This design was run with modified .lib files in place of the original ASAP7 PDK's. Gate delays, capacitances and power were changed (see the excerpt below), so these are not the results of the original ASAP7. The PDK's .lef, .gds and wire RC files are unchanged.

$ cat config.mk
export PLATFORM = asap7
export DESIGN_NAME = bfloat_cmp_arb
export DESIGN_NICKNAME = d
export VERILOG_FILES = /design/src/rtl/bfloat_cmp_arb.sv
export SDC_FILE = /design/constraint.sdc
export NUM_CORES = 1
export LEC_CHECK = 0
export BC_NLDM_LIB_FILES = /design/modified/asap7sc7p5t_AO_RVT_FF_nldm_211120.lib /design/modified/asap7sc7p5t_INVBUF_RVT_FF_nldm_220122.lib /design/modified/asap7sc7p5t_OA_RVT_FF_nldm_211120.lib /design/modified/asap7sc7p5t_SIMPLE_RVT_FF_nldm_211120.lib /design/modified/asap7sc7p5t_SEQ_RVT_FF_nldm_220123.lib
export BUFFER_PORTS_ARGS = -buffer_cell BUFx4_ASAP7_75t_R
export CAP_MARGIN = 20
export CORE_MARGIN = 0.75
export CORE_UTILIZATION = 46
export CORNER = BC
export DETAILED_ROUTE_END_ITERATION = 7
export GPL_ROUTABILITY_DRIVEN = 0
export HOLD_SLACK_MARGIN = 2.0
export PLACE_DENSITY_LB_ADDON = 0.1
export SLEW_MARGIN = 20
export SYNTH_ARGS = -nofsm -noshare
export SYNTH_HDL_FRONTEND = slang
export SYNTH_SLANG_ARGS = --single-unit
$ cat constraint.sdc
# times in ps, capacitances in fF
create_clock -name clk -period 319 [get_ports clk]
set_input_delay 63.8 -clock clk [delete_from_list [all_inputs] [get_ports clk]]
set_output_delay 63.8 -clock clk [all_outputs]
set_load 1 [all_outputs]
$ cat src/rtl/bfloat_cmp_arb.sv
// Round-robin arbiter that time-shares one pipelined bfloat16 comparator between
// N requesters and routes each 2-bit compare code back to its owner only.
module bfloat_cmp_arb #(
    parameter int N       = 4,
    parameter int CMP_LAT = 1
) (
    input  logic            clk,
    input  logic            rst,
    input  logic [N-1:0]    req,
    input  logic [N*16-1:0] req_a,
    input  logic [N*16-1:0] req_b,
    output logic [N-1:0]    gnt,
    output logic [N-1:0]    rsp_valid,
    output logic [1:0]      rsp_res,
    output logic [15:0]     cmp_a,
    output logic [15:0]     cmp_b,
    input  logic [1:0]      cmp_out,
    output logic            busy
);

    localparam int          SEL_W = $clog2(N);
    localparam int unsigned NU    = N;

    typedef enum logic {IDLE, WAIT} state_t;

    state_t           state, state_nxt;
    logic [SEL_W-1:0] sel, sel_nxt, rr_ptr, rr_nxt, pick;
    logic [3:0]       cnt, cnt_nxt;
    logic             found;
    logic [N-1:0]     gnt_nxt, rv_nxt;
    logic [1:0]       res_nxt;
    logic [15:0]      a_nxt, b_nxt;
    logic [15:0]      op_a [N];
    logic [15:0]      op_b [N];
    int unsigned      idx;

    for (genvar g = 0; g < N; g++) begin : g_unpack
        assign op_a[g] = req_a[16*g +: 16];
        assign op_b[g] = req_b[16*g +: 16];
    end

    // First requester at or after rr_ptr, wrapping modulo N.
    always_comb begin
        found = 1'b0;
        pick  = '0;
        idx   = 0;
        for (int unsigned i = 0; i < NU; i++) begin
            idx = (32'(rr_ptr) + i) % NU;
            if (!found && req[idx[SEL_W-1:0]]) begin
                found = 1'b1;
                pick  = idx[SEL_W-1:0];
            end
        end
    end

    always_comb begin
        state_nxt = state;
        sel_nxt   = sel;
        cnt_nxt   = cnt;
        rr_nxt    = rr_ptr;
        gnt_nxt   = '0;
        rv_nxt    = '0;
        res_nxt   = rsp_res;
        a_nxt     = cmp_a;
        b_nxt     = cmp_b;
        case (state)
            IDLE: begin
                if (found) begin
                    sel_nxt       = pick;
                    a_nxt         = op_a[pick];
                    b_nxt         = op_b[pick];
                    gnt_nxt[pick] = 1'b1;
                    cnt_nxt       = 4'(CMP_LAT);
                    rr_nxt        = (pick == SEL_W'(N-1)) ? '0 : pick + 1'b1;
                    state_nxt     = WAIT;
                end
            end
            WAIT: begin
                if (cnt != 4'd0) begin
                    cnt_nxt = cnt - 4'd1;
                end else begin
                    res_nxt     = cmp_out;
                    rv_nxt[sel] = 1'b1;
                    state_nxt   = IDLE;
                end
            end
            default: state_nxt = IDLE;
        endcase
    end

    always_ff @(posedge clk or posedge rst) begin
        if (rst) begin
            state     <= IDLE;
            sel       <= '0;
            cnt       <= '0;
            rr_ptr    <= '0;
            gnt       <= '0;
            rsp_valid <= '0;
            rsp_res   <= '0;
            cmp_a     <= '0;
            cmp_b     <= '0;
        end else begin
            state     <= state_nxt;
            sel       <= sel_nxt;
            cnt       <= cnt_nxt;
            rr_ptr    <= rr_nxt;
            gnt       <= gnt_nxt;
            rsp_valid <= rv_nxt;
            rsp_res   <= res_nxt;
            cmp_a     <= a_nxt;
            cmp_b     <= b_nxt;
        end
    end

    assign busy = (state != IDLE);

endmodule

$ cat asap7_excerpts/config.mk
# From asap7/config.mk (excerpt)
# The design's config.mk overrides what is set with ?=.
export DONT_USE_CELLS          = *x1p*_ASAP7* *xp*_ASAP7*
export DONT_USE_CELLS          += SDF* ICG*
export PLACE_DENSITY ?= 0.60
export MIN_ROUTING_LAYER       ?= M2
export MIN_CLK_ROUTING_LAYER   ?= M4
export MAX_ROUTING_LAYER       ?= M7
$ cat asap7_excerpts/tech.lef
# From asap7/lef/asap7_tech_1x_201209.lef (excerpt)
LAYER M2
  TYPE ROUTING ;
  DIRECTION HORIZONTAL ;
  WIDTH 0.018 ;
  PITCH 0.045 0.036 ;
END M2
LAYER M3
  TYPE ROUTING ;
  DIRECTION VERTICAL ;
  PITCH 0.036 ;
  WIDTH 0.018 ;
END M3
LAYER M4
  TYPE ROUTING ;
  DIRECTION HORIZONTAL ;
  PITCH 0.048 ;
  WIDTH 0.024 ;
END M4
LAYER M5
  TYPE ROUTING ;
  DIRECTION VERTICAL ;
  PITCH 0.048 ;
  WIDTH 0.024 ;
END M5
LAYER M6
  TYPE ROUTING ;
  DIRECTION HORIZONTAL ;
  PITCH 0.064 ;
  WIDTH 0.032 ;
END M6
LAYER M7
  TYPE ROUTING ;
  DIRECTION VERTICAL ;
  PITCH 0.064 ;
  WIDTH 0.032 ;
  TYPE ROUTING ;
  DIRECTION VERTICAL ;
END M7
# From asap7/lef/asap7sc7p5t_28_R_1x_220121a.lef (excerpt)
SITE asap7sc7p5t
  CLASS CORE ;
  SIZE 0.054 BY 0.270 ;
END asap7sc7p5t
$ cat asap7_excerpts/setRC.tcl
# From asap7/setRC.tcl (excerpt)
# kohm/um and fF/um, for estimates until the routed wires are extracted.
set_layer_rc -layer M2 -resistance 4.62311E-02 -capacitance 1.84542E-01
set_layer_rc -layer M3 -resistance 3.63251E-02 -capacitance 1.53955E-01
set_layer_rc -layer M4 -resistance 2.03083E-02 -capacitance 1.89434E-01
set_layer_rc -layer M5 -resistance 1.93005E-02 -capacitance 1.71593E-01
set_layer_rc -layer M6 -resistance 1.18619E-02 -capacitance 1.76146E-01
set_layer_rc -layer M7 -resistance 1.25311E-02 -capacitance 1.47030E-01
set_wire_rc -signal -resistance 3.23151E-02 -capacitance 1.73323E-01
set_wire_rc -clock -resistance 5.13971E-02 -capacitance 1.44549E-01
$ cat asap7_excerpts/modified/cells.lib
/* Modified .lib (not the original ASAP7 values) */
/* Excerpt of the modified library that the flow read. Cells: for some kinds of gate, the type with
   the most total area after synthesis (run 1). Some cells of the worst setup path after layout (run
   1) are included. Delay tables are given for some arcs of that path, cut to the rows and columns
   near its slews and loads. Where several tables fit an arc's edges, the slowest sets its delay;
   tables that set no delay on this path are left out. The other tables are samples, cut to their
   first index points. Units and nominal conditions, the same in each file, are given once. Other
   cells, attributes and tables are omitted. */
/* /design/modified/asap7sc7p5t_AO_RVT_FF_nldm_211120.lib (modified) */
library (asap7sc7p5t_AO_RVT_FF_nldm_211120) {
  delay_model : table_lookup;
  capacitive_load_unit (1,ff);
  leakage_power_unit : "1pW";
  time_unit : "1ps";
  voltage_unit : "1V";
  input_threshold_pct_fall : 50;
  input_threshold_pct_rise : 50;
  nom_voltage : 0.77;
  output_threshold_pct_fall : 50;
  output_threshold_pct_rise : 50;
  slew_lower_threshold_pct_fall : 10;
  slew_lower_threshold_pct_rise : 10;
  slew_upper_threshold_pct_fall : 90;
  slew_upper_threshold_pct_rise : 90;
  lu_table_template (delay_template_7x7_x1) {
    variable_1 : input_net_transition;
    variable_2 : total_output_net_capacitance;
  }
  cell (AO21x1_ASAP7_75t_R) {
    area : 0.08748;
    leakage_power () {
      value : 56.5904;
    }
    pin (Y) {
      direction : output;
      function : "(A1 * A2) + (B)";
    }
    pin (A1) {
      direction : input;
      capacitance : 0.880411;
      rise_capacitance : 0.880411;
      fall_capacitance : 0.868468;
    }
    pin (A2) {
      direction : input;
      capacitance : 0.900526;
      rise_capacitance : 0.900526;
      fall_capacitance : 0.900281;
    }
    pin (B) {
      direction : input;
      capacitance : 0.900937;
      rise_capacitance : 0.890082;
      fall_capacitance : 0.900937;
    }
  }
  cell (AO221x2_ASAP7_75t_R) {
    area : 0.16038;
    pin (Y) {
      direction : output;
      function : "(A1 * A2) + (B1 * B2) + (C)";
      timing () {
        related_pin : "A2";
        timing_sense : positive_unate;
        timing_type : combinational;
        when : "(A1 * !B1 * !B2 * !C)";
        cell_rise (delay_template_7x7_x1) {
          index_1 ("10, 20");
          index_2 ("5.76, 11.52");
          values ( \
            "55.9639, 70.4518", \
            "59.3601, 73.8213" \
          );
        }
      }
    }
    pin (A1) {
      direction : input;
      capacitance : 0.744;
      rise_capacitance : 0.733707;
      fall_capacitance : 0.744;
    }
    pin (A2) {
      direction : input;
      capacitance : 0.694989;
      rise_capacitance : 0.692013;
      fall_capacitance : 0.694989;
    }
    pin (B1) {
      direction : input;
      capacitance : 0.810293;
      rise_capacitance : 0.810168;
      fall_capacitance : 0.810293;
    }
    pin (B2) {
      direction : input;
      capacitance : 0.762726;
      rise_capacitance : 0.762726;
      fall_capacitance : 0.756066;
    }
    pin (C) {
      direction : input;
      capacitance : 0.758277;
      rise_capacitance : 0.747917;
      fall_capacitance : 0.758277;
    }
  }
  cell (AO31x2_ASAP7_75t_R) {
    area : 0.23328;
    pin (Y) {
      direction : output;
      function : "(A1 * A2 * A3) + (B)";
      timing () {
        related_pin : "A3";
        timing_sense : positive_unate;
        timing_type : combinational;
        cell_rise (delay_template_7x7_x1) {
          index_1 ("5, 10");
          index_2 ("1.44, 2.88");
          values ( \
            "27.4956, 31.9159", \
            "28.7405, 33.151" \
          );
        }
      }
    }
    pin (A1) {
      direction : input;
      capacitance : 1.75599;
      rise_capacitance : 1.73274;
      fall_capacitance : 1.75599;
    }
    pin (A2) {
      direction : input;
      capacitance : 1.64389;
      rise_capacitance : 1.64389;
      fall_capacitance : 1.64156;
    }
    pin (A3) {
      direction : input;
      capacitance : 1.62959;
      rise_capacitance : 1.62959;
      fall_capacitance : 1.62736;
    }
    pin (B) {
      direction : input;
      capacitance : 1.41428;
      rise_capacitance : 1.41428;
      fall_capacitance : 1.41331;
    }
  }
}
/* /design/modified/asap7sc7p5t_INVBUF_RVT_FF_nldm_220122.lib (modified) */
library (asap7sc7p5t_INVBUF_RVT_FF_nldm_211120) {
  lu_table_template (delay_template_7x7_x1) {
    variable_1 : input_net_transition;
    variable_2 : total_output_net_capacitance;
  }
  cell (BUFx2_ASAP7_75t_R) {
    area : 0.0729;
    leakage_power () {
      value : 49.5778;
    }
    pin (Y) {
      direction : output;
      function : "A";
    }
    pin (A) {
      direction : input;
      capacitance : 0.790548;
      rise_capacitance : 0.790548;
      fall_capacitance : 0.790087;
    }
  }
  cell (BUFx3_ASAP7_75t_R) {
    area : 0.08748;
    pin (Y) {
      direction : output;
      function : "A";
      timing () {
        related_pin : "A";
        timing_sense : positive_unate;
        timing_type : combinational;
        cell_rise (delay_template_7x7_x1) {
          index_1 ("5, 10, 20, 40");
          index_2 ("1.44, 2.88, 5.76, 11.52");
          values ( \
            "13.5709, 15.5267, 18.9171, 25.1353", \
            "15.3595, 17.2898, 20.6673, 26.8767", \
            "18.5158, 20.4691, 23.8614, 30.0204", \
            "22.6945, 24.7203, 28.1508, 34.4178" \
          );
        }
      }
    }
    pin (A) {
      direction : input;
      capacitance : 0.950113;
      rise_capacitance : 0.949911;
      fall_capacitance : 0.950113;
    }
  }
  cell (BUFx6f_ASAP7_75t_R) {
    area : 0.1458;
    pin (Y) {
      direction : output;
      function : "A";
      timing () {
        related_pin : "A";
        timing_sense : positive_unate;
        timing_type : combinational;
        cell_rise (delay_template_7x7_x1) {
          index_1 ("10, 20, 40, 80, 160");
          index_2 ("2.88, 5.76, 11.52, 23.04");
          values ( \
            "14.9236, 16.901, 20.308, 26.6179", \
            "17.8898, 19.8901, 23.3119, 29.66", \
            "21.9534, 24.0098, 27.5173, 33.8632", \
            "27.2234, 29.4019, 33.0265, 39.3823", \
            "33.6432, 36.0718, 39.8999, 46.3645" \
          );
        }
      }
    }
    pin (A) {
      direction : input;
      capacitance : 1.82643;
      rise_capacitance : 1.82643;
      fall_capacitance : 1.82158;
    }
  }
  cell (INVx1_ASAP7_75t_R) {
    area : 0.04374;
    leakage_power () {
      value : 19.5697;
    }
    pin (Y) {
      direction : output;
      function : "!A";
      timing () {
        related_pin : "A";
        timing_sense : negative_unate;
        timing_type : combinational;
        cell_rise (delay_template_7x7_x1) {
          index_1 ("5, 10");
          index_2 ("0.72, 1.44, 2.88");
          values ( \
            "5.0451, 6.96343, 10.7198", \
            "6.48081, 8.59696, 12.3364" \
          );
        }
      }
    }
    pin (A) {
      direction : input;
      capacitance : 0.895668;
      rise_capacitance : 0.895618;
      fall_capacitance : 0.895668;
    }
  }
}
/* /design/modified/asap7sc7p5t_OA_RVT_FF_nldm_211120.lib (modified) */
library (asap7sc7p5t_OA_RVT_FF_nldm_211120) {
  lu_table_template (delay_template_7x7_x1) {
    variable_1 : input_net_transition;
    variable_2 : total_output_net_capacitance;
  }
  power_lut_template (power_template_7x7_x1) {
    variable_1 : input_transition_time;
    variable_2 : total_output_net_capacitance;
  }
  cell (OA31x2_ASAP7_75t_R) {
    area : 0.2187;
    leakage_power () {
      value : 127.49;
    }
    pin (Y) {
      direction : output;
      function : "(A1 * B1) + (A2 * B1) + (A3 * B1)";
      timing () {
        related_pin : "A3";
        timing_sense : positive_unate;
        timing_type : combinational;
        cell_rise (delay_template_7x7_x1) {
          index_1 ("20, 40");
          index_2 ("1.44, 2.88");
          values ( \
            "30.7684, 34.4519", \
            "36.7538, 40.5024" \
          );
        }
      }
      internal_power () {
        related_pin : "B1";
        when : "(!A1 * !A2 * A3)";
        rise_power (power_template_7x7_x1) {
          index_1 ("5, 10, 20");
          index_2 ("1.44, 2.88, 5.76");
          values ( \
            "0.180918, 0.18661, 0.194985", \
            "0.177944, 0.183541, 0.191932", \
            "0.175425, 0.179402, 0.18873" \
          );
        }
      }
    }
    pin (A1) {
      direction : input;
      capacitance : 1.22107;
      rise_capacitance : 1.19841;
      fall_capacitance : 1.22107;
    }
    pin (A2) {
      direction : input;
      capacitance : 1.22646;
      rise_capacitance : 1.20657;
      fall_capacitance : 1.22646;
    }
    pin (A3) {
      direction : input;
      capacitance : 1.44836;
      rise_capacitance : 1.44836;
      fall_capacitance : 1.44637;
    }
    pin (B1) {
      direction : input;
      capacitance : 0.695205;
      rise_capacitance : 0.695205;
      fall_capacitance : 0.6858;
    }
  }
}
/* /design/modified/asap7sc7p5t_SIMPLE_RVT_FF_nldm_211120.lib (modified) */
library (asap7sc7p5t_SIMPLE_RVT_FF_nldm_250407) {
  lu_table_template (delay_template_7x7) {
    variable_1 : input_net_transition;
    variable_2 : total_output_net_capacitance;
  }
  power_lut_template (power_template_7x7) {
    variable_1 : input_transition_time;
    variable_2 : total_output_net_capacitance;
  }
  cell (AND2x4_ASAP7_75t_R) {
    area : 0.1458;
    pin (Y) {
      direction : output;
      function : "(A * B)";
      timing () {
        related_pin : "B";
        timing_sense : positive_unate;
        timing_type : combinational;
        cell_rise (delay_template_7x7) {
          index_1 ("5, 10, 20, 40");
          index_2 ("2.88, 5.76, 11.52");
          values ( \
            "22.4787, 26.4723, 33.3774", \
            "24.8101, 28.7974, 35.7024", \
            "28.9352, 32.9461, 39.8488", \
            "34.297, 38.3638, 45.3883" \
          );
        }
      }
    }
    pin (A) {
      direction : input;
      capacitance : 1.45549;
      rise_capacitance : 1.45549;
      fall_capacitance : 1.42633;
    }
    pin (B) {
      direction : input;
      capacitance : 1.40262;
      rise_capacitance : 1.40013;
      fall_capacitance : 1.40262;
    }
  }
  cell (AND3x1_ASAP7_75t_R) {
    area : 0.08748;
    cell_leakage_power : 63.1927;
    leakage_power () {
      value : 63.1927;
    }
    pin (Y) {
      direction : output;
      function : "(A * B * C)";
      internal_power () {
        related_pin : "C";
        rise_power (power_template_7x7) {
          index_1 ("5, 10");
          index_2 ("0.72, 1.44");
          values ( \
            "0.23176, 0.238054", \
            "0.224926, 0.231152" \
          );
        }
      }
    }
    pin (A) {
      direction : input;
      capacitance : 0.842785;
      rise_capacitance : 0.841624;
      fall_capacitance : 0.842785;
    }
    pin (B) {
      direction : input;
      capacitance : 0.790057;
      rise_capacitance : 0.790057;
      fall_capacitance : 0.775646;
    }
    pin (C) {
      direction : input;
      capacitance : 0.832588;
      rise_capacitance : 0.832588;
      fall_capacitance : 0.817187;
    }
  }
  cell (NAND2x2_ASAP7_75t_R) {
    area : 0.1458;
    cell_leakage_power : 106.614;
    leakage_power () {
      value : 106.614;
    }
    pin (Y) {
      direction : output;
      function : "(!A) + (!B)";
      timing () {
        related_pin : "A";
        timing_sense : negative_unate;
        timing_type : combinational;
        cell_rise (delay_template_7x7) {
          index_1 ("5, 10, 20");
          index_2 ("1.44, 2.88");
          values ( \
            "8.85756, 11.1779", \
            "10.7509, 13.0853", \
            "14.059, 16.8531" \
          );
        }
      }
    }
    pin (A) {
      direction : input;
      capacitance : 3.08566;
      rise_capacitance : 3.08566;
      fall_capacitance : 2.9932;
    }
    pin (B) {
      direction : input;
      capacitance : 3.26599;
      rise_capacitance : 3.26039;
      fall_capacitance : 3.26599;
    }
  }
  cell (NOR3x2_ASAP7_75t_R) {
    area : 0.2916;
    cell_leakage_power : 55.2748;
    leakage_power () {
      value : 55.2748;
    }
    pin (Y) {
      direction : output;
      function : "(!A * !B * !C)";
      timing () {
        related_pin : "A";
        timing_sense : negative_unate;
        timing_type : combinational;
        cell_rise (delay_template_7x7) {
          index_1 ("5, 10");
          index_2 ("1.44, 2.88");
          values ( \
            "6.22554, 8.108", \
            "7.47067, 9.36174" \
          );
        }
      }
    }
    pin (A) {
      direction : input;
      capacitance : 4.03165;
      rise_capacitance : 4.03165;
      fall_capacitance : 4.01703;
    }
    pin (B) {
      direction : input;
      capacitance : 3.94126;
      rise_capacitance : 3.80344;
      fall_capacitance : 3.94126;
    }
    pin (C) {
      direction : input;
      capacitance : 3.65831;
      rise_capacitance : 3.50964;
      fall_capacitance : 3.65831;
    }
  }
  cell (OR2x2_ASAP7_75t_R) {
    area : 0.08748;
    cell_leakage_power : 49.1275;
    leakage_power () {
      value : 49.1275;
    }
    pin (Y) {
      direction : output;
      function : "(A) + (B)";
      timing () {
        related_pin : "A";
        timing_sense : positive_unate;
        timing_type : combinational;
        cell_rise (delay_template_7x7) {
          index_1 ("5, 10, 20");
          index_2 ("1.44, 2.88, 5.76");
          values ( \
            "15.8549, 18.4693, 23.0781", \
            "17.5873, 20.1949, 24.8123", \
            "20.8523, 23.4599, 28.065" \
          );
        }
      }
    }
    pin (A) {
      direction : input;
      capacitance : 0.826731;
      rise_capacitance : 0.808576;
      fall_capacitance : 0.826731;
    }
    pin (B) {
      direction : input;
      capacitance : 0.82374;
      rise_capacitance : 0.82374;
      fall_capacitance : 0.822918;
    }
  }
  cell (TIEHIx1_ASAP7_75t_R) {
    area : 0.04374;
    cell_leakage_power : 0.648635;
    leakage_power () {
      value : 0.648635;
    }
    pin (H) {
      direction : output;
      function : "1";
    }
  }
}
/* /design/modified/asap7sc7p5t_SEQ_RVT_FF_nldm_220123.lib (modified) */
library (asap7sc7p5t_SEQ_RVT_FF_nldm_220123) {
  lu_table_template (delay_template_7x7) {
    variable_1 : input_net_transition;
    variable_2 : total_output_net_capacitance;
  }
  power_lut_template (passive_power_template_7x1) {
    variable_1 : input_transition_time;
  }
  cell (DFFASRHQNx1_ASAP7_75t_R) {
    area : 0.37908;
    leakage_power () {
      value : 171.604;
    }
    pin (QN) {
      direction : output;
      function : "IQN";
      timing () {
        related_pin : "CLK";
        timing_sense : non_unate;
        timing_type : rising_edge;
        cell_rise (delay_template_7x7) {
          index_1 ("20, 40, 80");
          index_2 ("1.44, 2.88");
          values ( \
            "48.2859, 54.5844", \
            "52.5268, 58.827", \
            "58.0889, 64.3852" \
          );
        }
      }
    }
    pin (CLK) {
      direction : input;
      capacitance : 0.568562;
      rise_capacitance : 0.568562;
      fall_capacitance : 0.568343;
      internal_power () {
        when : "(!D * !RESETN * !SETN * !QN)";
        rise_power (passive_power_template_7x1) {
          index_1 ("5, 10");
          values ( \
            "0.250875, 0.247245" \
          );
        }
      }
    }
    pin (D) {
      direction : input;
      capacitance : 0.704475;
      rise_capacitance : 0.704475;
      fall_capacitance : 0.701177;
    }
    pin (RESETN) {
      direction : input;
      capacitance : 0.907287;
      rise_capacitance : 0.907287;
      fall_capacitance : 0.904342;
    }
    pin (SETN) {
      direction : input;
      capacitance : 1.31584;
      rise_capacitance : 1.31318;
      fall_capacitance : 1.31584;
    }
    ff (IQN,IQNN) {
      clear : "!SETN";
      clocked_on : "CLK";
      next_state : "!D";
      preset : "!RESETN";
    }
  }
}
The following results are with the modified .lib, not the original.
* Word level (Yosys, flattened, before mapping)
Cells that the tools add are included.
** Cells by class
- Bitwise logic cells :: 3
- Reductions and logical operators :: 12
- $lt $le $gt $ge :: 9
- Multiplexer cells :: 37
- Equality and inequality tests :: 3
- Add/subtract/negate cells :: 5
** Operators by type and width (number)
- $bmux 16 s2 :: 2
- $mux 16 :: 4
- $mux 4 :: 6
- $lt 2x3->1 const B :: 6
- $mux 1 :: 12
- $mux 2 :: 5
- $bmux 1 s2 :: 4
- $pmux 4 s2 :: 1
- $reduce_and 2->1 :: 3
- $logic_and 1x1->1 :: 5
- $add 2x1->2 const B :: 2
- $add 2x2->2 const B :: 2
- $demux 1 s2 :: 2
- $ge 2x1->1 const B :: 2
- $reduce_bool 4->1 :: 1
- $sub 4x1->4 const B :: 1
- $ge 3x3->1 const B :: 1
- $logic_not 1->1 :: 3
- $not 2->3 :: 1
- $eq 2x2->1 const B :: 1
- $ne 2x1->1 const B :: 1
- $ne 2x2->1 const B :: 1
- $not 1->1 :: 2
- $pmux 1 s2 :: 1
** Word-level totals
- Output and inout bits :: 43
- Input bits :: 136
- Word-level logic and storage cells :: 78
- Register bits after elaboration :: 51

* Longest topological paths before layout
Gate-level depths: netlist (run 1).
- Word-level depth :: 18
- Gate-level depth with buffers :: 9
- Depth with buffers taken out :: 5

* Worst setup path after synthesis (run 1)
OpenSTA, ideal clock, no wires.
- Path type :: reg-to-reg
- Start :: reg rr_ptr[0]
- End :: reg cmp_b[0]
- Path slack :: 2.5 ps
- Data required time :: 302.8 ps
- Arrival time :: 300.3 ps
- Library setup time :: 16.2 ps
- Cell stages (with the launch flop) :: 8
- Path buffers :: 2
- Clock period less this slack :: 316.5 ps
- Cell sequence :: DFFASRHQNx1 > INVx1 > AND3x1 > BUFx2 > BUFx3 > OA31x2 > AO221x1 > OA31x2
** On the way
- Cells in the longest elaborated chain, start to end :: 16
- Elaborated cells on any way between the ends :: 30
- Those cells by class :: add/sub (3); mux (19); bitwise (1); reduce/logical (7)
** RTL lines
- start, declared :: RTL line 27 : logic [SEL_W-1:0] sel, sel_nxt, rr_ptr, rr_nxt, pick;
- start signal, assigned :: RTL line 106 : rr_ptr <= rr_nxt;
- parallel branches: the longest is 16 deep, another holds $add 2x1->2
- end signal, assigned :: RTL line 111 : cmp_b <= b_nxt;
- end, declared :: RTL line 16 : output logic [15:0] cmp_b,
Several ways; the timed one is not identified. The select of a mux whose other input is x is not followed.
A chain may end at the register's enable or synchronous reset.

* Worst setup path after layout (run 1)
- Start :: reg rr_ptr[1]
- End :: reg cmp_b[3]
The elaborated chain is that of the path after synthesis.

* Cells and area after synthesis (run 1), for the excerpt's cell types
** Cells by type
- DFFASRHQNx1 :: number 51, total area 19.333 µm²
- OA31x2 :: number 49, total area 10.716 µm²
- AND3x1 :: number 73, total area 6.386 µm²
- AO21x1 :: number 55, total area 4.811 µm²
- AO31x2 :: number 13, total area 3.033 µm²
- INVx1 :: number 55, total area 2.406 µm²
- BUFx2 :: number 20, total area 1.458 µm²
- BUFx3 :: number 10, total area 0.875 µm²
- BUFx6f :: number 6, total area 0.875 µm²
- NOR3x2 :: number 1, total area 0.292 µm²
- OR2x2 :: number 2, total area 0.175 µm²
- AND2x4 :: number 1, total area 0.146 µm²
- NAND2x2 :: number 1, total area 0.146 µm²
- TIEHIx1 :: number 1, total area 0.044 µm²
- other types (20) :: number 62, total area 7.742 µm²
- total :: number 400, total area 58.437 µm²

* Slew, load and delay along the final worst setup path (run 1)
Extracted parasitics: loads include the wires, and delays are computed at the effective capacitance, not at the whole load.
** Start of the path
- Path type :: reg-to-reg
- Launch clock arrival :: 57.2 ps
** Arc by arc
- DFFASRHQNx1 :: arc CLK->QN, edge in and out rise->rise, wire delay to the input 0.0 ps, slew at the input 29.9 ps, fanout 1, load capacitance 1.94 fF, arc delay 52.5 ps
- BUFx6f :: arc A->Y, edge in and out rise->rise, wire delay to the input 0.2 ps, slew at the input 23.5 ps, fanout 7, load capacitance 9.70 fF, arc delay 21.9 ps
- AND2x4 :: arc B->Y, edge in and out rise->rise, wire delay to the input 2.3 ps, slew at the input 18.4 ps, fanout 1, load capacitance 0.96 fF, arc delay 25.6 ps
- AO21x2 :: arc B->Y, edge in and out rise->rise, wire delay to the input 0.1 ps, slew at the input 9.1 ps, fanout 2, load capacitance 1.74 fF, arc delay 23.5 ps
- AO221x2 :: arc A2->Y, edge in and out rise->rise, wire delay to the input 0.1 ps, slew at the input 16.4 ps, fanout 5, load capacitance 6.97 fF, arc delay 61.0 ps
- BUFx6f :: arc A->Y, edge in and out rise->rise, wire delay to the input 0.4 ps, slew at the input 47.7 ps, fanout 2, load capacitance 2.95 fF, arc delay 23.0 ps
- BUFx3 :: arc A->Y, edge in and out rise->rise, wire delay to the input 0.2 ps, slew at the input 8.9 ps, fanout 5, load capacitance 5.88 fF, arc delay 20.0 ps
- BUFx3 :: arc A->Y, edge in and out rise->rise, wire delay to the input 0.3 ps, slew at the input 18.1 ps, fanout 1, load capacitance 1.69 fF, arc delay 18.2 ps
- AO31x2 :: arc A3->Y, edge in and out rise->rise, wire delay to the input 0.1 ps, slew at the input 8.3 ps, fanout 1, load capacitance 1.99 fF, arc delay 29.9 ps
- OA31x2 :: arc A3->Y, edge in and out rise->rise, wire delay to the input 0.3 ps, slew at the input 20.3 ps, fanout 1, load capacitance 0.90 fF, arc delay 29.5 ps
** End of the path
- Arrival time :: 366.0 ps
- Data required time :: 362.0 ps
- Path slack :: -4.0 ps

The following results are with the modified .lib, not the original.
==> results of run 1 <==
[what timing repair did]
item / in CTS / in global routing
setup endpoints to repair: 33 / 32
pin swaps: 1 / 51
resized for setup: 2 / 25
hold buffers: 0 / 0
gates cloned: 0 / 7
setup buffers: 2 / 9
[cell type report]
| cell class | count | area share, % |
|---|---|---|
| clock buffer | 5 | 0.6014 |
| tie | 51 | 2.629 |
| sequential | 51 | 22.78 |
| clock inverter | 3 | 0.3436 |
| multi-input combinational | 250 | 38.23 |
| tap | 82 | 2.818 |
| inverter | 56 | 2.938 |
| timing repair buffer | 237 | 29.66 |
[cells by family after synthesis]
| logic type | Yosys count |
|---|---|
| other | 1 |
| buffers and inverters | 98 |
| AOI/OAI and AO/OA | 155 |
| and+or+nand+nor | 95 |
| DFF | 51 |
[sequential cells by signal, summed over array words and instances, names as in the netlist]
signal and flops:
cmp_a 16, cmp_b 16, cnt 4, gnt 4, rsp_valid 4, rr_ptr 2
rsp_res 2, sel 2, busy 1
[metrics by stage]
stage	std cells	hold slack (ps)
3_3_place_gp	709	57.73
3_5_place_dp	709	58.55
6_report	735	30.60
2_1_floorplan	450	55.59
5_1_grt	735	28.33
4_1_cts	719	30.20
[how the worst min path moves through the flow]
stage                                   from                      to  slack (ps)  cells after the start
after floorplan           sel[0]$_DFFE_PP0P_  rsp_valid[3]$_DFF_PP0_          56                      2
after global placement    sel[0]$_DFFE_PP0P_  rsp_valid[3]$_DFF_PP0_          58                      2
after detailed placement  sel[0]$_DFFE_PP0P_  rsp_valid[3]$_DFF_PP0_          59                      2
after CTS                         cmp_out[1]  rsp_res[1]$_DFFE_PP0P_          30                      2
after global routing              cmp_out[1]  rsp_res[1]$_DFFE_PP0P_          28                      2
final                             cmp_out[1]  rsp_res[1]$_DFFE_PP0P_          31                      2
[synthesized netlist by cell type]
library cell and n:
INVx2 1, OR3x2 1, AOI21x1 4, AND2x2 9, AND4x1 2, OR3x1 2, OAI21x1 1, OA211x2 1
OR4x1 1, AO21x1 55, BUFx12f 2, NOR2x1 1, AO21x2 1, BUFx2 20, AO221x1 21, NAND2x2 1
AND3x1 73, AOI221x1 1, OR2x2 2, TIEHIx1 1, AND2x4 1, BUFx3 10, NAND2x1 1, AO22x1 1
BUFx5 1, INVx1 55, NOR3x2 1, AO211x2 1, OA21x2 7, OA31x2 49, DFFASRHQNx1 51, BUFx6f 6
AO31x2 13, BUFx4f 3
[layer usage]
layer | routed length, µm | up-vias | GRT usage, %
M6 | 0 | 0 | 0
M2 | 495 | 2667 | 21.09
M3 | 827 | 404 | 24.43
M1 | - | 1900 | -
M4 | 205 | 108 | 5.128
M7 | 0 | - | 0
M5 | 78 | 0 | 3.547
[report_power, final]
part           total [µW]  internal (µW)  switching, µW
clock                 134           30.7            103
sequential            356            297           59.6
combinational        1220            529            686
total                1710            856            849
==> impl_metrics.json, run 1 <==
{
  "outcome": "finished with violations",
  "violations": "negative setup slack",
  "dp.final_hpwl_mm": 1.206,
  "multiInputGateArea_um2": 32.44,
  "io_buffers": 178,
  "reg2reg_depth": 9,
  "initial_core_util_pct": 47.00,
  "critPathLaunchType": "flop",
  "yosys.area_share.simple_pct": 14.87,
  "cts_buffers": 5,
  "mappedNetlistArea_um2": 58.44,
  "die_area_um2": 163.1,
  "postLayoutCoreUtil_pct": 68.25,
  "drt_iter0_markers": 102,
  "grt.total_usage_pct": 11.12,
  "synth.avg_cell_area_um2": 0.1461,
  "fillers": 658,
  "end_kind": "flop",
  "clock-root-buffer": "BUFx4",
  "max_freq_ghz": 3.096,
  "first_pass_iters": 2,
  "max_cap_violations": 0,
  "crit_fanout": 7,
  "cp.arrival_ps": 366,
  "rows": 41,
  "layout-drive-gt1-share_pct": 51.61,
  "clkTransAtPathRegs_ps": 30,
  "synth_compound_area_share_pct": 40.57,
  "post-route-drc-count": 0,
  "yosysTopAreaCellShare_pct": 33.08,
  "layout_setup_ws_ps": -4.004,
  "tightest_slew_ps": 191.5,
  "slowest_stage": "AO221x2",
  "path_class": "reg -> reg",
  "rsz0062_at_grt": "yes",
  "leakagePower_uw": 0.03201,
  "startpoint": "rr_ptr[1]$_DFFE_PP0P_",
  "min_period_ps": 323.0,
  "finalSetupTns_ps": -25.69,
  "hold_class": "in -> reg",
  "setup_viol": 15,
  "num_antenna_cells": 0,
  "path_depth": 9,
  "irDropWorstVdd_v": 0.009142,
  "r2r-start": "rr_ptr[1]$_DFFE_PP0P_",
  "cts_buffer_depth": 2,
  "final_antenna_net_count": 0,
  "synthCells": 400,
  "synth_seq_cells": 51,
  "cp.buffers_inverters": 4,
  "cts.htree.levels": 2,
  "finalPower_uw": 1706,
  "dpl-instance-area_um2": 81.43,
  "yosys.area_share.adder_pct": 0,
  "via_per_inst": 6.910,
  "slew_headroom_pct": 40.15,
  "grt_overflow_total": 0,
  "crit_family": "compound AO/OA/AOI/OAI gates",
  "regArea_um2": 19.33,
  "preCtsSetupSlack_ps": -16.25,
  "die_h_um": 12.77,
  "clock_sinks": 51,
  "ioPinCount": 179,
  "syn2layout_area_growth_pct": 45.21,
  "synth_xor_area_share_pct": 0,
  "vias": 5079,
  "wirelength_mm": 1.606,
  "nets": 788,
  "synth_area_leaders": "DFFASRHQNx1 (33%), OA31x2 (18%), AND3x1 (11%)",
  "critPathRequiredTime_ps": 362,
  "grt_pass1_wl_mm": 2.305,
  "cellPowerDensity_nw_per_um2": 20100,
  "core_area_um2": 124.3,
  "die_w_um": 12.77,
  "yosysWarningCount": 1,
  "seq_area_frac_synth_pct": 33.08,
  "period_share_pct": 101.3,
  "crit_end": "cmp_b[3]$_DFFE_PP0P_",
  "mostFrequentLayoutCells": "BUFx4 (183), AND3x1 (73), AO21x1 (55), INVx1 (54)",
  "slew_violations": 0,
  "worstPathCellList": "BUFx6f -> AND2x4 -> AO21x2 -> AO221x2 -> BUFx6f -> BUFx3 -> BUFx3 -> AO31x2 -> OA31x2",
  "hold_viol_final": 0,
  "clk_latency_ps": 57,
  "post-route-cell-area_um2": 84.86,
  "final_common_cell": "BUFx4",
  "synth.distinct_cells": 34,
  "synth_comb_area_leader": "compound AO/OA/AOI/OAI gates",
  "r2r_slack_ps": -4,
  "slowest_delay_ps": 61,
  "skew_ps": 4.323,
  "r2r_end": "cmp_b[3]$_DFFE_PP0P_",
  "grt_pass1_vias": 4803,
  "cts_tree": "built",
  "grt_max_degree": 52,
  "wl_per_cell_um": 2.185,
  "synth_area_leader_cell": "DFFASRHQNx1"
}
(Power assumes the default switching activity.)
==> inputs of run 2 (changes only) <==
- SETUP_SLACK_MARGIN: default -> 5.0
The following results are with the modified .lib, not the original.
==> run 2 against run 1 <==
The run still ends with negative setup slack unresolved. Die area unchanged. Sequential share of layout area up 0.15 points. Register-to-register slack worse by 2 ps. Clock power down 4%. Critical path depth down 1. Highest routed layer unchanged.
==> impl_metrics.json, run 2 (synthesis results as in run 1) <==
{
  "reg_top3": "cmp_a (16), cmp_b (16)",
  "num_antenna_cells": 0,
  "clock-root-buffer": "BUFx4",
  "path_class": "reg -> reg",
  "r2r_slack_ps": -6,
  "grt.total_usage_pct": 11.27,
  "layout_setup_ws_ps": -5.730,
  "die_area_um2": 163.1,
  "layout-drive-gt1-share_pct": 51.15,
  "vias": 5071,
  "first_pass_iters": 4,
  "mostFrequentLayoutCells": "BUFx4 (183), AND3x1 (73), INVx1 (55), AO21x1 (55)",
  "rows": 41,
  "slew_violations": 0,
  "clk_latency_ps": 57,
  "grt_overflow_total": 0,
  "grt_pass1_vias": 4956,
  "ioPinCount": 179,
  "startpoint": "rr_ptr[1]$_DFFE_PP0P_",
  "die_h_um": 12.77,
  "r2r-start": "rr_ptr[1]$_DFFE_PP0P_",
  "initial_core_util_pct": 47.00,
  "skew_ps": 4.891,
  "syn2layout_area_growth_pct": 44.29,
  "period_share_pct": 101.8,
  "core_area_um2": 124.3,
  "post-route-drc-count": 0,
  "setup_viol": 29,
  "leakagePower_uw": 0.03171,
  "cts_buffer_depth": 2,
  "dp.cells": 710,
  "cts_tree": "built",
  "hold_depth": 2,
  "hold_viol_final": 0,
  "m4_length_um": 169,
  "max_freq_ghz": 3.079,
  "via_per_inst": 6.918,
  "die_w_um": 12.77,
  "slowest_stage": "DFFASRHQNx1",
  "dp.final_hpwl_mm": 1.174,
  "crit_fanout": 11,
  "io_buffers": 178,
  "hold_class": "in -> reg",
  "wl_m3_um": 808,
  "worstPathCellList": "AND2x4 -> AO21x2 -> BUFx3 -> AOI221x1 -> BUFx3 -> BUFx10 -> AND3x1 -> OA31x2",
  "cp.arrival_ps": 368,
  "cts.htree.levels": 2,
  "clock_sinks": 51,
  "dpl-instance-area_um2": 81.68,
  "critPathLaunchType": "flop",
  "reg2reg_depth": 8,
  "irDropWorstVdd_v": 0.01073,
  "fillers": 673,
  "min_period_ps": 324.7,
  "top_layer": "M5",
  "slew_headroom_pct": 49.61,
  "hp-start": "cmp_out[0]",
  "fin_cells": 733,
  "end_kind": "flop",
  "rsz0062_at_grt": "yes",
  "wl_per_cell_um": 2.141,
  "post-route-cell-area_um2": 84.32,
  "max_cap_violations": 0,
  "slowest_delay_ps": 71,
  "postLayoutCoreUtil_pct": 67.81,
  "wirelength_mm": 1.569,
  "wl_m2_um": 519,
  "nets": 786,
  "outcome": "finished with violations",
  "critPathRequiredTime_ps": 362,
  "drt_iter0_markers": 103,
  "worstHoldEndpoint": "rsp_res[0]$_DFFE_PP0P_",
  "preCtsSetupSlack_ps": -12.63,
  "final_common_cell": "BUFx4",
  "tightest_slew_ps": 161.3,
  "grt_pass1_wl_mm": 2.343,
  "violations": "negative setup slack",
  "final_antenna_net_count": 0,
  "cellPowerDensity_nw_per_um2": 19980,
  "worst_path_most_repeated_cell": "BUFx3",
  "clkTransAtPathRegs_ps": 31,
  "cts_buffers": 5,
  "grt_max_degree": 52,
  "r2r_end": "cmp_b[14]$_DFFE_PP0P_"
}
## run 2: final cells by class
cell class | count | area, µm² | area share [%]
Clock buffer | 5 | 0.5103 | 0.6052
Clock inverter | 3 | 0.2624 | 0.3113
Inverter | 56 | 2.464 | 2.922
Multi-Input combinational cell | 250 | 32.43 | 38.46
Sequential cell | 51 | 19.33 | 22.93
Tap cell | 82 | 2.391 | 2.836
Tie cell | 51 | 2.231 | 2.646
Timing Repair Buffer | 235 | 24.70 | 29.29
## run 2: worst max-delay path, delay by kind of cell, from the launching register on
kind | cells | cell delay [ps]
compound gates | 3 | 88
buf+inv | 3 | 69
flops | 1 | 71
simple gates | 2 | 77
## run 2: report_power, final
part	internal [µW]	switching (µW)	leakage, µW
registers	297	63.5	0.00538
clock network	30.0	99.5	0.000334
logic	520	675	0.0260
## run 2: timing repair
action / 4_1_cts / 5_1_grt
hold buffers: 0 / 0
setup buffers: 2 / 2
resized for setup: 9 / 18
cloned: 4 / 7
pin swaps: 14 / 10
setup endpoints to repair: 30 / 32
## run 2: per-layer routing
layer  vias up  GRT usage (%)
M4          99          4.493
M1        1895              -
M3         374          25.00
M2        2703          22.11
M5           0          3.190
M7           -              0
M6           0              0
## run 2: worst max-delay path by stage
| stage | to | slack (ps) | cells after the start |
|---|---|---|---|
| finish | cmp_b[14]$_DFFE_PP0P_ | -6 | 8 |
| global route | cmp_b[14]$_DFFE_PP0P_ | -14 | 8 |
| CTS | cmp_a[11]$_DFFE_PP0P_ | -6 | 6 |
| detailed placement | cmp_b[14]$_DFFE_PP0P_ | -13 | 8 |
| global placement | cmp_b[10]$_DFFE_PP0P_ | -10 | 8 |
| floorplan | cmp_a[14]$_DFFE_PP0P_ | 7 | 9 |
## run 2: metrics by stage
step | hold WS [ps] | TNS [ps] | total power (µW)
3_5_place_dp | 57.11 | -243.7 | 1500
4_1_cts | 30.84 | -76.29 | 1649
2_1_floorplan | 55.59 | 0 | 1244
6_report | 30.63 | -78.81 | 1685
5_1_grt | 29.35 | -297.9 | 1745
3_3_place_gp | 57.34 | -213.3 | 1489
